## src/rtl/serial_add_sub.sv

```systemverilog
`default_nettype none
// ============================================================================
// Module      : serial_add_sub
// Description : Digit-serial adder/subtractor, LSB first, registered carry,
//               start/done handshake with ALU-style flags.
// Revision    : 1.0 - initial release
// ============================================================================
module serial_add_sub #(
    parameter int WIDTH = 64,
    parameter int DIGIT = 1
) (
    input  logic             clk,
    input  logic             reset,
    input  logic             start,
    input  logic             sub,
    input  logic [WIDTH-1:0] in1,
    input  logic [WIDTH-1:0] in2,
    output logic             busy,
    output logic             done,
    output logic [WIDTH-1:0] result,
    output logic             cout,
    output logic             overflow,
    output logic             zero,
    output logic             negative
);

    localparam int C_N     = WIDTH / DIGIT;
    localparam int C_CNT_W = (C_N > 1) ? $clog2(C_N) : 1;
    localparam logic [C_CNT_W-1:0] C_LAST = C_CNT_W'(C_N - 1);

    generate
        if ((DIGIT < 1) || (WIDTH % DIGIT != 0)) begin : g_bad_digit
            $error("serial_add_sub: DIGIT must divide WIDTH");
        end
    endgenerate

    typedef enum logic [1:0] {
        S_IDLE = 2'd0,
        S_RUN  = 2'd1
    } state_t;

    state_t               r_state_q, w_state_d;
    logic [WIDTH-1:0]     r_a_q, w_a_d;
    logic [WIDTH-1:0]     r_b_q, w_b_d;
    logic [WIDTH-1:0]     r_p_q, w_p_d;
    logic                 r_carry_q, w_carry_d;
    logic [C_CNT_W-1:0]   r_cnt_q, w_cnt_d;
    logic [WIDTH-1:0]     r_result_q, w_result_d;
    logic                 r_cout_q, w_cout_d;
    logic                 r_ovf_q, w_ovf_d;
    logic                 r_zero_q, w_zero_d;
    logic                 r_neg_q, w_neg_d;
    logic                 r_done_q, w_done_d;

    logic [DIGIT:0]       w_sum;
    logic [WIDTH-1:0]     w_p_shift;
    logic                 w_msb_cin;

    assign w_sum = {1'b0, r_a_q[DIGIT-1:0]} + {1'b0, r_b_q[DIGIT-1:0]}
                 + {{DIGIT{1'b0}}, r_carry_q};
    // New sum digit enters from the MSB side so the LSB digit lands at bit 0 after N steps.
    assign w_p_shift = (r_p_q >> DIGIT) | (WIDTH'(w_sum[DIGIT-1:0]) << (WIDTH - DIGIT));
    // Carry into the top bit of this digit, recovered from its sum bit.
    assign w_msb_cin = r_a_q[DIGIT-1] ^ r_b_q[DIGIT-1] ^ w_sum[DIGIT-1];

    always_comb begin
        w_state_d  = r_state_q;
        w_a_d      = r_a_q;
        w_b_d      = r_b_q;
        w_p_d      = r_p_q;
        w_carry_d  = r_carry_q;
        w_cnt_d    = r_cnt_q;
        w_result_d = r_result_q;
        w_cout_d   = r_cout_q;
        w_ovf_d    = r_ovf_q;
        w_zero_d   = r_zero_q;
        w_neg_d    = r_neg_q;
        w_done_d   = 1'b0;
        case (r_state_q)
            S_IDLE: begin
                if (start) begin
                    w_a_d     = in1;
                    w_b_d     = sub ? ~in2 : in2;
                    w_carry_d = sub;
                    w_cnt_d   = '0;
                    w_p_d     = '0;
                    w_state_d = S_RUN;
                end
            end
            S_RUN: begin
                w_a_d     = r_a_q >> DIGIT;
                w_b_d     = r_b_q >> DIGIT;
                w_p_d     = w_p_shift;
                w_carry_d = w_sum[DIGIT];
                w_cnt_d   = r_cnt_q + C_CNT_W'(1);
                if (r_cnt_q == C_LAST) begin
                    w_result_d = w_p_shift;
                    w_cout_d   = w_sum[DIGIT];
                    w_ovf_d    = w_msb_cin ^ w_sum[DIGIT];
                    w_zero_d   = (w_p_shift == '0);
                    w_neg_d    = w_p_shift[WIDTH-1];
                    w_done_d   = 1'b1;
                    w_cnt_d    = '0;
                    w_state_d  = S_IDLE;
                end
            end
            default: begin
                w_state_d = S_IDLE;
            end
        endcase
    end

    always_ff @(posedge clk) begin
        if (reset) begin
            r_state_q  <= S_IDLE;
            r_a_q      <= '0;
            r_b_q      <= '0;
            r_p_q      <= '0;
            r_carry_q  <= 1'b0;
            r_cnt_q    <= '0;
            r_result_q <= '0;
            r_cout_q   <= 1'b0;
            r_ovf_q    <= 1'b0;
            r_zero_q   <= 1'b0;
            r_neg_q    <= 1'b0;
            r_done_q   <= 1'b0;
        end else begin
            r_state_q  <= w_state_d;
            r_a_q      <= w_a_d;
            r_b_q      <= w_b_d;
            r_p_q      <= w_p_d;
            r_carry_q  <= w_carry_d;
            r_cnt_q    <= w_cnt_d;
            r_result_q <= w_result_d;
            r_cout_q   <= w_cout_d;
            r_ovf_q    <= w_ovf_d;
            r_zero_q   <= w_zero_d;
            r_neg_q    <= w_neg_d;
            r_done_q   <= w_done_d;
        end
    end

    assign busy     = (r_state_q == S_RUN);
    assign done     = r_done_q;
    assign result   = r_result_q;
    assign cout     = r_cout_q;
    assign overflow = r_ovf_q;
    assign zero     = r_zero_q;
    assign negative = r_neg_q;

endmodule
`default_nettype wire

```

## config.mk

```make
export PLATFORM = ihp-sg13g2
export DESIGN_NAME = serial_add_sub
export DESIGN_NICKNAME = d
export VERILOG_FILES = /design/src/rtl/serial_add_sub.sv
export SDC_FILE = /design/constraint.sdc
export NUM_CORES = 1
export LEC_CHECK = 0
export BUFFER_PORTS_ARGS = -buffer_cell sg13g2_buf_2
export CAP_MARGIN = 30
export CORE_MARGIN = 25
export CORE_UTILIZATION = 52
export DETAILED_ROUTE_END_ITERATION = 10
export PLACE_DENSITY_LB_ADDON = 0.12
export SLEW_MARGIN = 25
export SYNTH_ARGS = -nofsm -noshare
export SYNTH_HDL_FRONTEND = slang
export SYNTH_SLANG_ARGS = --single-unit
```

## constraint.sdc

```tcl
create_clock -name clk -period 1.2 [get_ports clk]
set_clock_uncertainty 0.15 [all_clocks]
set_input_delay 0.06 -clock clk [delete_from_list [all_inputs] [get_ports clk]]
set_output_delay 0.06 -clock clk [all_outputs]
set_load 0.05 [all_outputs]
```

# Word-level counts from Yosys, hierarchy flattened
# Cells that the tools add are included.
dict set report totals {
  ff_bits 270
  out_inout_bits 70
  wordCells 48
}
dict set report classes {
  n_addsub 3
  n_eq_ne 4
  muxes 16
  bitwise 6
  reduce_logical 7
}
# op n
set ops {}
lappend ops {{case mux 64 bit (2 select lines)} 3}
lappend ops {{two-way mux 64 bit} 4}
lappend ops {{logical NOT 64 bit} 1}
lappend ops {{inverter 64 bit} 1}
lappend ops {{OR 63 x 64 -> 64 bit} 1}
lappend ops {{two-way mux 6 bit} 2}
lappend ops {{case mux 6 bit (2 select lines)} 1}
lappend ops {{adder 6 x 1 -> 6 bit, second input constant} 1}
lappend ops {{equality test 6 bit, second input constant} 1}
lappend ops {{AND reduction 2 bit} 3}
lappend ops {{two-way mux 2 bit} 2}
lappend ops {{case mux 2 bit (2 select lines)} 1}
lappend ops {{XOR 1 bit} 3}
lappend ops {{adder 1 x 1 -> 2 bit} 1}
lappend ops {{adder 2 x 1 -> 2 bit} 1}
lappend ops {{equality test 2 x 1 -> 1 bit, second input constant} 1}
lappend ops {{logical NOT 2 bit} 1}
lappend ops {{two-way mux 1 bit} 2}
lappend ops {{inequality test 2 x 1 -> 1 bit, second input constant} 1}
lappend ops {{inequality test 2 bit, second input constant} 1}
lappend ops {{case mux 1 bit (2 select lines)} 1}
lappend ops {{nonzero test 2 bit} 1}
lappend ops {{OR reduction 2 bit} 1}
lappend ops {{inverter 1 bit} 1}

# Depth between registers and ports, before layout
# Gate-level depths: netlist (run 1).
dict set report depth {
  ltp_word 4
  ltp_mapped 8
}

# Worst setup path after synthesis (run 1)
# No wires, ideal clock.
dict set report synth_path {
  path_type {register to register}
  from {register r_state_q[0]}
  to {register r_result_q[50] (netlist: result[50])}
  setup_time_ns 0.118
  arrival_ns 1.097
  t_required_ns 0.932
  slack_ns -0.165
  path_stages_with_launch 8
  period_less_slack_ns 1.365
  cell_sequence {dfrbpq_1 > buf_2 > nand2_1 > nor4_2 > buf_4 > buf_8 > and2_1 > a21o_1}
}
dict set report synth_between {
  elab_chain_len 2
}
# element line
set synth_rtl {}
lappend synth_rtl {{start, declared} 42} ;# state_t r_state_q, w_state_d;
lappend synth_rtl {{start signal, assigned} 128} ;# r_state_q <= w_state_d;
lappend synth_rtl {{equality test 2 x 1 -> 1 bit} 79} ;# case (r_state_q)
lappend synth_rtl {{AND reduction 2 bit (no source line)} n/a}
lappend synth_rtl {{end signal, assigned} 134} ;# r_result_q <= w_result_d;
lappend synth_rtl {{end, declared} 48} ;# logic [WIDTH-1:0] r_result_q, w_result_d;
# Every way passes these cells.
# A chain may end at the register's enable or synchronous reset.

# Final worst setup path (run 1)
dict set report layout_path {
  from {register r_cnt_q[1]}
  to {register r_result_q[13] (netlist: result[13])}
}
dict set report layout_between {
  elab_chain_len 2
}
# element line
set layout_rtl {}
lappend layout_rtl {{start, declared} 47} ;# logic [C_CNT_W-1:0] r_cnt_q, w_cnt_d;
lappend layout_rtl {{start signal, assigned} 133} ;# r_cnt_q <= w_cnt_d;
lappend layout_rtl {{equality test 6 bit} 96} ;# if (r_cnt_q == C_LAST) begin
lappend layout_rtl {{AND reduction 2 bit (no source line)} n/a}
# Every way passes these cells.

==> results.txt, run 1 <==
Max-fanout violation count: 0
Non-Filler Instances: 2249
Worst reg2reg path depth: 7
Distinct cells, synth: 28
# fillers: 1969
GRT Util Overall: 9.584%
Share of layout cells above drive strength 1: 16.36%
Slew of the pin with the lowest slew margin: 0.2343 ns
WL Metal2: 30150 um
Synth area leaders: dfrbpq_1 53%, a21oi_1 7.2%, mux2_1 4.8%, nand2b_1 4.8%, xnor2_1 4.0%
Max IR drop VDD: 13890 uV
Pin count of the biggest net entering global routing: 9
Outcome: finished, violations left
Crit path DAT: 1.29 ns
Initial Util: 52.54%
Multi-input logic area: 10390 um^2
Chain of cells forming the critical path: nand4_1 > nor4_2 > buf_2 > buf_8 > buf_8 > and2_1 > a21o_1
CP endpoint kind: flop
Synth area leader: dfrbpq_1
YS warnings: 1
Min-delay worst type: primary input to flop
CP Capture Point: result[13]
Die area: 71330 um^2
Metal3 wire length: 21430 um
Min cycle time layout: 1.253 ns
#FFs+latches synth: 267
Final setup fails: 67
H-tree Lvls: 3
Max Cap Viol: 0
CTS Sinks: 267
CP max-delay cell: dfrbpq_2
GPL Wtd Cong: 0.5126
Power per Cell Area: 654.9 nW/um^2
CP Launch Point: r_cnt_q[1]
FF+latch area: 13080 um^2
Proportion of netlist area held by the largest area contributor: 53.38%
CP delay by family, top: simple AND/OR/NAND/NOR gates
CTS Buf Count: 43
Die Span X: 267.1 um
Seq/Total Area, Yosys: 53.38%
Failing checks: setup timing
Top FF cell, synth: dfrbpq_1
First-pass GRT wire length: 82480 um
Setup TNS Final: -1.847 ns
Total core area: 46640 um^2
Post-Syn Area: 24510 um^2
Post-synth top cells: 267 x dfrbpq_1, 194 x a21oi_1, 135 x nor2_1
Fmax: 798.4 MHz
Startpoint Class: flop
Detail Route Antenna Nets: 0
Final HPWL from detailed placement: 38330 um
Final WL: 53010 um
Count leader, synth: dfrbpq_1
Most Frequent Cell on Critical Path: buf_8
Area Growth Syn to Fin: 42.34%
Max_slew headroom: 90.66%
RSZ-0062 raised after global routing: true
DP Area: 29910 um^2
CTS tree: done
Tap cells: 0
Leakage: 1030 nW
Drt wl/cell: 23.57 um
Placement Setup Slack: -0.1366 ns
Worst reg-to-reg setup slack: -0.05 ns
Final worst slack: -0.05256 ns
Worst-skew pair later-pin latency: 0.31 ns
Cell total after placement: 2058
Initial antenna violation count: 0
Chip height: 267.1 um
Final Util: 74.79%
CP Data Required Time: 1.24 ns
Reg-to-reg endpoint: result[13]
Crit path kind: flop to flop
Max clock buf depth: 3
Max stage delay on crit path: 0.18 ns
CP Depth: 7
Metal4 routed WL: 1429 um
CP Max Fanout: 6
FP Rows: 57
NumNets Final: 2376
TritonRoute pass-1 iters: 4
GR Overflow Total: 0
Detailed-route vias per instance: 5.311
Iteration-0 DRC Markers: 591
Mapped Cells: 1421
I/O pins: 202
Root Buffer: buf_8
Synth Area per Inst: 17.25 um^2
IO buf count: 201
Diodes inserted: 0
CP bufs+invs: 3
Final Cell Area: 34880 um^2
Max Used Layer: Metal4
Final period util: 104.4%
Worst r2r src: r_cnt_q[1]
DR vias: 11950
Vias in the first global route: 12310
Fin. Hold Viols: 0
Max-slew violation count: 0
DRC: 0
Clk slew on worst S/H paths: 0.02 ns
layout make-up:
cell class	instances	share of cell area [%]
sequential	267	37.51
inverter	3	0.04681
tie	267	5.555
clock buffer	50	5.940
timing repair buffer	635	21.15
multi-input combinational	1027	29.79
per-layer routing:
layer | global-route usage, % | vias up
Metal2 | 25.00 | 5352
Metal3 | 14.29 | 220
Metal1 | - | 6373
Metal5 | 0 | -
Metal4 | 0.1607 | 0
cells by family after synthesis:
kind of cell,count (synthesis),synth area share [%]
AND/OR/NAND/NOR,562,20.09
other,1,0.02962
AO/OA/AOI/OAI,330,13.25
XOR/XNOR,70,4.146
buffers and inverters,126,4.302
multiplexers,65,4.813
flip-flops,267,53.38
registers in the layout, indices dropped and copies added (netlist names), 6 cells and up:
| name | count |
|---|---|
| r_a_q | 64 |
| r_b_q | 64 |
| result | 64 |
| r_p_q | 63 |
| r_cnt_q | 6 |
worst reg2reg max path: stages, from the launching register on:
cell	delay (ns)
dfrbpq_2	0.18
nand4_1	0.15
nor4_2	0.18
buf_2	0.14
buf_8	0.09
buf_8	0.08
and2_1	0.09
a21o_1	0.07
report_power, final:
group	total (W)	switching, W	internal, W
registers	0.0126	0.000119	0.0125
clock network	0.00816	0.00267	0.00549
logic	0.00208	0.000944	0.00113
total	0.0228	0.00374	0.0191
cells in the final DEF, fill, tap and decap left out, types with 2 or more instances in the layout:
cell type | synthesis | final
buf_4 | 5 | 10
nor2_1 | 135 | 134
buf_2 | 15 | 256
tiehi | 1 | 267
o21ai_1 | 65 | 65
dfrbpq_2 | 0 | 2
nor2b_1 | 4 | 4
nor3_1 | 5 | 5
a22oi_1 | 3 | 3
dfrbpq_1 | 267 | 265
mux2_1 | 65 | 65
nor4_1 | 17 | 15
xnor2_1 | 68 | 68
a21o_1 | 68 | 68
buf_16 | 0 | 56
a21oi_1 | 194 | 194
nand3b_1 | 66 | 66
nand2_1 | 129 | 128
nor4_2 | 1 | 3
buf_8 | 5 | 38
xor2_1 | 2 | 2
dlygate4sd3_1 | 0 | 131
and2_1 | 67 | 67
inv_1 | 3 | 3
nand2b_1 | 129 | 129
nand4_1 | 5 | 5
buf_1 | 98 | 194
through the flow:
step                      total power (W)  hold slack (ns)
final                             0.02285          0.03997
after global routing              0.02352          0.02227
after CTS                         0.02283          0.01342
after detailed placement          0.01435           0.1379
after global placement            0.01430           0.1329
after floorplan                   0.01377          0.07227
how the worst min path moves through the flow:
stage / to / slack (ns) / cells after the start / start
after global placement: r_b_q[40] / 0.13 / 2 / r_b_q[41]
after floorplan: r_a_q[63] / 0.07 / 3 / in1[63]
after detailed placement: r_b_q[11] / 0.14 / 2 / r_b_q[12]
after global routing: r_b_q[3] / 0.02 / 5 / start
final: r_b_q[3] / 0.04 / 5 / start
after CTS: result[63] / 0.01 / 5 / reset
repair_timing:
item                       4_1_cts  5_1_grt
setup endpoints to repair      131      102
pin swaps                       18       23
hold endpoints to repair       133        1
resized for setup               26       52
hold buffers                   131        1
setup buffers                    2        9
No activity file was read; power rests on OpenSTA's default activity.
==> inputs of run 2 (changes only) <==
--- a/config.mk
+++ b/config.mk
@@ -7,6 +7,7 @@
 export LEC_CHECK = 0
 export BUFFER_PORTS_ARGS = -buffer_cell sg13g2_buf_2
 export CAP_MARGIN = 30
+export CORE_ASPECT_RATIO = 2
 export CORE_MARGIN = 25
 export CORE_UTILIZATION = 52
 export DETAILED_ROUTE_END_ITERATION = 10
==> run 2 against run 1 <==
  * The flow still finishes with violations (setup timing)
  * Global-route usage up 0.22 points
  * Non-clock buffer count grew 2
  * Critical path type unchanged
  * Largest power group unchanged
  * Highest routed layer is now Metal5
  * Via count is 0.33% higher
  * Largest cell class unchanged
==> results.txt, run 2 (synthesized netlist as in run 1, its figures left out) <==
Die Span X: 203.5 um (-24%)
Final Util: 75.97% (+1.2 points)
Final worst slack: -0.1380 ns (-0.08548 ns)
Initial antenna violation count: 0 (unchanged)
Cells on Worst Hold Path: 5 (unchanged)
Power per Cell Area: 668.4 nW/um^2 (+2.1%)
Failing checks: setup timing
Iteration-0 DRC Markers: 697 (+18%)
Max IR drop VDD: 14750 uV (+6.2%)
Crit path kind: flop to flop
Worst Hold Launch: reset
Vias in the first global route: 12370 (+0.43%)
Hold Path End: result[21]
Share of layout cells above drive strength 1: 16.39% (+0.030 points)
DR vias: 11980 (+0.33%)
Min cycle time layout: 1.338 ns (+0.08548 ns)
Max stage delay on crit path: 0.18 ns (about the same)
Fmax: 747.4 MHz (-6.4%)
Final setup fails: 67 (unchanged)
Max_slew headroom: 88.22% (-2.4 points)
First-pass GRT wire length: 84170 um (+2.1%)
Clk slew on worst S/H paths: 0.02 ns (about the same)
I/O pins: 202 (unchanged)
RSZ-0062 raised after global routing: true
Diodes inserted: 0 (unchanged)
Worst r2r src: r_cnt_q[2]
Worst reg-to-reg setup slack: -0.14 ns (-0.09 ns)
Leakage: 997.6 nW (-3.1%)
Area Growth Syn to Fin: 43.10%
Die area: 72650 um^2 (+1.8%)
Most Frequent Cell on Critical Path: buf_8
GR Overflow Total: 0 (unchanged)
Max-fanout violation count: 0 (unchanged)
Final period util: 111.5% (+7.1 points)
Total core area: 46160 um^2 (-1.0%)
Worst-skew pair later-pin latency: 0.27 ns (-0.04 ns)
NumNets Final: 2378 (+0.084%)
CTS Sinks: 267 (unchanged)
Drt wl/cell: 24.20 um (+2.7%)
Max-slew violation count: 0 (unchanged)
Min-delay worst type: primary input to flop
CP Data Required Time: 1.20 ns (-0.04 ns)
H-tree Lvls: 3 (unchanged)
Cell total after placement: 2065 (+0.34%)
GRT Util Overall: 9.808% (+0.22 points)
Final WL: 54470 um (+2.7%)
Chain of cells forming the critical path: nand4_1 > nor4_2 > buf_8 > buf_2 > buf_8 > nor2b_1 > a21o_1
CP bufs+invs: 3 (unchanged)
Commonest non-fill, non-tap cell in the layout: tiehi
CP Max Fanout: 7 (+1)
Tap cells: 0 (unchanged)
GPL Wtd Cong: 0.5215 (+1.7%)
Initial Util: 53.09% (+0.55 points)
Final HPWL from detailed placement: 39860 um (+4.0%)
CTS tree: done
Detailed-route vias per instance: 5.324 (+0.24%)
DRC: 0 (unchanged)
Crit path DAT: 1.33 ns (+0.04 ns)
CP endpoint kind: flop
Total Power: 0.02344 W (+2.6%)
Reg-to-reg endpoint: result[63]
Outcome: finished, violations left
TritonRoute pass-1 iters: 5 (+1)
CTS Buf Count: 43 (unchanged)
Pin count of the biggest net entering global routing: 9 (unchanged)
Max clock buf depth: 3 (unchanged)
Slew of the pin with the lowest slew margin: 0.2955 ns (+0.06117 ns)
Max Cap Viol: 0 (unchanged)
Detail Route Antenna Nets: 0 (unchanged)
Fin. Hold Viols: 0 (unchanged)
CP max-delay cell: dfrbpq_2
Chip height: 357 um (+34%)
CP delay by family, top: simple AND/OR/NAND/NOR gates
Worst reg2reg path depth: 7 (unchanged)
Startpoint Class: flop
Non-Filler Instances: 2251 (+0.089%)
IO buf count: 201 (unchanged)
Commonest non-fill, non-tap cells in the layout: 267 x tiehi, 263 x dfrbpq_1, 252 x buf_2
Root Buffer: buf_16
FP Rows: 80 (+40%)
run 2: changes by cell type in the layout (fill, tap and decap cells not counted), sizes merged:
cell         change
dlygate4sd3      -1
buf              +3
run 2: per-stage QoR:
stage                     setup WS (ns)  setup TNS (ns)  hold WS (ns)  instance area (um^2)
after detailed placement        -0.2751          -19.76        0.1417                 29920
after global placement          -0.1845          -2.870        0.1337                 29900
after floorplan                -0.04576          -1.830       0.07227                 26460
after global routing            -0.1858          -7.835       0.05737                 35070
after CTS                       -0.1023          -3.102       0.04222                 34840
final                           -0.1380          -4.954       0.07136                 35070
run 2: power breakdown:
part | switching (W) | total, W | internal (W)
Clock | 0.00276 | 0.00881 | 0.00605
Sequential | 0.000124 | 0.0126 | 0.0125
Combinational | 0.000930 | 0.00202 | 0.00109
run 2: cell type report:
type / instances / area, um^2
clock buffers: 50 / 2268
fillers: 1880 / 11090
inverters: 3 / 16.33
multi-input cells: 1027 / 10430
flip-flops and latches: 267 / 13090
tie cells: 267 / 1938
repair buffers: 637 / 7328
run 2: worst max path at each step:
stage	start	to	slack (ns)	cells after the start
3_5_place_dp	reset	r_a_q[31]	-0.28	8
4_1_cts	r_p_q[17]	zero	-0.10	4
3_3_place_gp	r_p_q[36]	zero	-0.18	4
5_1_grt	r_cnt_q[2]	result[63]	-0.19	7
2_1_floorplan	r_state_q[0]	result[50]	-0.05	7
6_report	r_cnt_q[2]	result[63]	-0.14	7
run 2: timing repair:
action / in CTS / in global routing
hold endpoints to repair: 129 / 0
setup buffers: 5 / 3
setup endpoints to repair: 66 / 123
hold buffers: 130 / 0
pin swaps: 59 / 9
gates resized for setup: 46 / 35
cloned: 0 / 0
run 2: worst register-to-register path: cells and delay by family, from the launching register on:
kind | cells | stage delay (ns)
compound gates | 1 | 0.10
flops | 1 | 0.18
buf+inv | 3 | 0.32
simple gates | 3 | 0.47
run 2: per-layer routing:
layer | vias to the layer above | wire length [um] | global-route usage [%]
Metal5 | - | 12 | 0
Metal1 | 6381 | - | -
Metal2 | 5370 | 30800 | 26.25
Metal4 | 2 | 1575 | 0.2414
Metal3 | 231 | 22090 | 14.10
==> inputs of run 3 (changes only) <==
--- a/config.mk
+++ b/config.mk
@@ -11,7 +11,7 @@
 export CORE_MARGIN = 25
 export CORE_UTILIZATION = 52
 export DETAILED_ROUTE_END_ITERATION = 10
-export PLACE_DENSITY_LB_ADDON = 0.12
+export PLACE_DENSITY = 0.89
 export SLEW_MARGIN = 25
 export SYNTH_ARGS = -nofsm -noshare
 export SYNTH_HDL_FRONTEND = slang
==> run 3 against run 2 <==
  * The run still ends with setup timing unresolved
  * First-iteration DRC count is 110% higher
  * Cell area up 0.55%
  * Flip-flop and latch count stayed put
  * Clock-buffer cell count stayed put
  * Global-route usage increased by 3.3 points
  * Critical path depth is 2 lower
  * Core utilization is 0.42 points higher
  * Worst hold slack got worse by 0.028 ns
  * Largest power group unchanged
==> results.txt, run 3 (synthesized netlist as in run 1, its figures left out) <==
CP Data Required Time: 1.19 ns (about the same)
Max-fanout violation count: 0 (unchanged)
Switch share: 18.08% (+1.8 points)
Sw Pwr: 0.004354 W (+14%)
Multi-input logic area: 10530 um^2 (+0.96%)
Worst reg2reg path depth: 5 (-2)
DP Area: 30280 um^2 (+1.2%)
Power per Cell Area: 683.1 nW/um^2 (+2.2%)
CTS Sinks: 267 (unchanged)
Final WL: 77230 um (+42%)
RSZ-0062 raised after global routing: true
Detail Route Antenna Nets: 0 (unchanged)
I/O pins: 202 (unchanged)
Final Cell Area: 35260 um^2 (+0.55%)
Tap cells: 0 (unchanged)
Leakage: 1042 nW (+4.4%)
Commonest non-fill, non-tap cell in the layout: tiehi
Worst reg-to-reg setup slack: -0.23 ns (-0.09 ns)
Diodes inserted: 0 (unchanged)
Slew of the pin with the lowest slew margin: 0.3552 ns (+0.05970 ns)
Final HPWL from detailed placement: 42120 um (+5.7%)
Initial Util: 53.09% (unchanged)
FF+latch area: 13090 um^2 (about the same)
Failing checks: setup timing
Max Cap Viol: 0 (unchanged)
H-tree Lvls: 3 (unchanged)
Worst Hold Launch: in2[54]
Final setup fails: 71 (+6.0%)
Internal power: 0.01973 W (+0.53%)
# fillers: 1590 (-15%)
First-pass GRT wire length: 107900 um (+28%)
CTS Buf Count: 43 (unchanged)
Min cycle time layout: 1.426 ns (+0.08782 ns)
Cells on Worst Hold Path: 5 (unchanged)
Chip height: 357 um (unchanged)
Hold Path End: r_b_q[54]
Reg-to-reg endpoint: zero
Combinational share of power: 9.9% (+1.3 points)
Vias in the first global route: 13820 (+12%)
Die Span X: 203.5 um (unchanged)
Crit path kind: flop to flop
Max IR drop VDD: 11330 uV (-23%)
Min-delay worst type: primary input to flop
Commonest non-fill, non-tap cells in the layout: 267 x tiehi, 264 x dfrbpq_1, 260 x buf_2
DR vias: 14460 (+21%)
Detailed-route vias per instance: 6.430 (+21%)
Max_slew headroom: 85.84% (-2.4 points)
Fmax: 701.3 MHz (-6.2%)
NumNets Final: 2376 (-0.084%)
Root Buffer: buf_16
TritonRoute pass-1 iters: 5 (unchanged)
Sequential power share: 52.5% (-1.3 points)
Initial antenna violation count: 0 (unchanged)
Outcome: finished, violations left
Crit path DAT: 1.42 ns (+0.09 ns)
Total Power: 0.02409 W (+2.8%)
Pin count of the biggest net entering global routing: 9 (unchanged)
Final period util: 118.8% (+7.3 points)
FP Rows: 80 (unchanged)
Share of layout cells above drive strength 1: 18.50% (+2.1 points)
Max-slew violation count: 0 (unchanged)
Final-layout worst hold slack: 0.04369 ns (-0.02768 ns)
Drt wl/cell: 34.34 um (+42%)
Worst r2r src: r_cnt_q[3]
Fin. Hold Viols: 0 (unchanged)
Final worst slack: -0.2259 ns (-0.08782 ns)
Iteration-0 DRC Markers: 1441 (+110%)
IO buf count: 201 (unchanged)
DRC: 0 (unchanged)
CTS tree: done
Worst-skew pair later-pin latency: 0.27 ns (about the same)
CP endpoint kind: flop
Max clock buf depth: 3 (unchanged)
GPL Wtd Cong: 0.5267 (+1.0%)
GR Overflow Total: 0 (unchanged)
Clk slew on worst S/H paths: 0.03 ns (about the same)
Startpoint Class: flop
Area Growth Syn to Fin: 43.88%
CP Max Fanout: 3 (-4)
GRT Util Overall: 13.10% (+3.3 points)
Clock share of power: 37.6% (about the same)
Die area: 72650 um^2 (unchanged)
Total core area: 46160 um^2 (unchanged)
run 3: cell count changes in the layout (fill, tap and decap cells not counted), moves of 5 or more:
cell | previous run | this run
a21oi_1 | 194 | 188
buf_1 | 202 | 171
buf_8 | 38 | 49
a21oi_2 | 0 | 6
buf_4 | 4 | 21
buf_16 | 61 | 56
buf_2 | 252 | 260
run 3: power by group through the flow:
| stage | logic [W] | clock network, W | registers, W |
|---|---|---|---|
| after floorplan | 0.00112 | 0 | 0.0127 |
| after global placement | 0.00170 | 0 | 0.0127 |
| after detailed placement | 0.00177 | 0 | 0.0127 |
| after CTS | 0.00208 | 0.00893 | 0.0126 |
| after global routing | 0.00253 | 0.00936 | 0.0127 |
| final | 0.00239 | 0.00905 | 0.0126 |
run 3: final cells by class:
cell class,count,share of cell area [%]
tie,267,5.496
timing repair buffer,635,21.05
clock buffer,50,6.432
inverter,3,0.04631
sequential,267,37.11
multi-input combinational,1027,29.86
run 3: how the worst max path moves through the flow:
stage	start	endpoint	slack (ns)	depth (start not counted)
2_1_floorplan	r_state_q[0]	result[50]	-0.05	7
3_3_place_gp	r_p_q[9]	zero	-0.16	5
3_5_place_dp	start	r_b_q[9]	-0.48	10
4_1_cts	r_cnt_q[0]	result[37]	-0.13	7
5_1_grt	r_cnt_q[3]	zero	-0.30	5
6_report	r_cnt_q[3]	zero	-0.23	5
run 3: routing by layer:
layer / GRT usage, % / wire length, um / part of all wire, % / vias up
Metal1: - / - / - / 6380
Metal2: 36.04 / 39340 / 51 / 6907
Metal3: 16.29 / 27620 / 36 / 1162
Metal4: 2.631 / 10240 / 13 / 12
Metal5: 0 / 30 / 0.039 / -
run 3: what timing repair did:
item                                   CTS  global route
pin swaps                               32             4
gates resized for setup                 35            56
hold buffers                           128             0
setup buffers                            6             1
endpoints found under the hold margin  129             0
setup endpoints to repair              114           179
run 3: worst max-delay path, cell delays in order, from the launching register on:
cell and delay [ns]:
dfrbpq_1 0.19, nand4_1 0.21, buf_2 0.15, nor4_1 0.31, and2_1 0.17, a21o_1 0.12
run 3: through the flow:
stage               util (%)  TNS, ns  cells  worst slack, ns
floorplan                  -   -1.830   1687         -0.04576
global placement       65.51   -4.001   2059          -0.1641
detailed placement     65.61   -23.18   2065          -0.4799
CTS                    75.77   -7.054   2249          -0.1346
global route           76.39   -13.83   2249          -0.2998
finish                 76.39   -10.23   2249          -0.2259
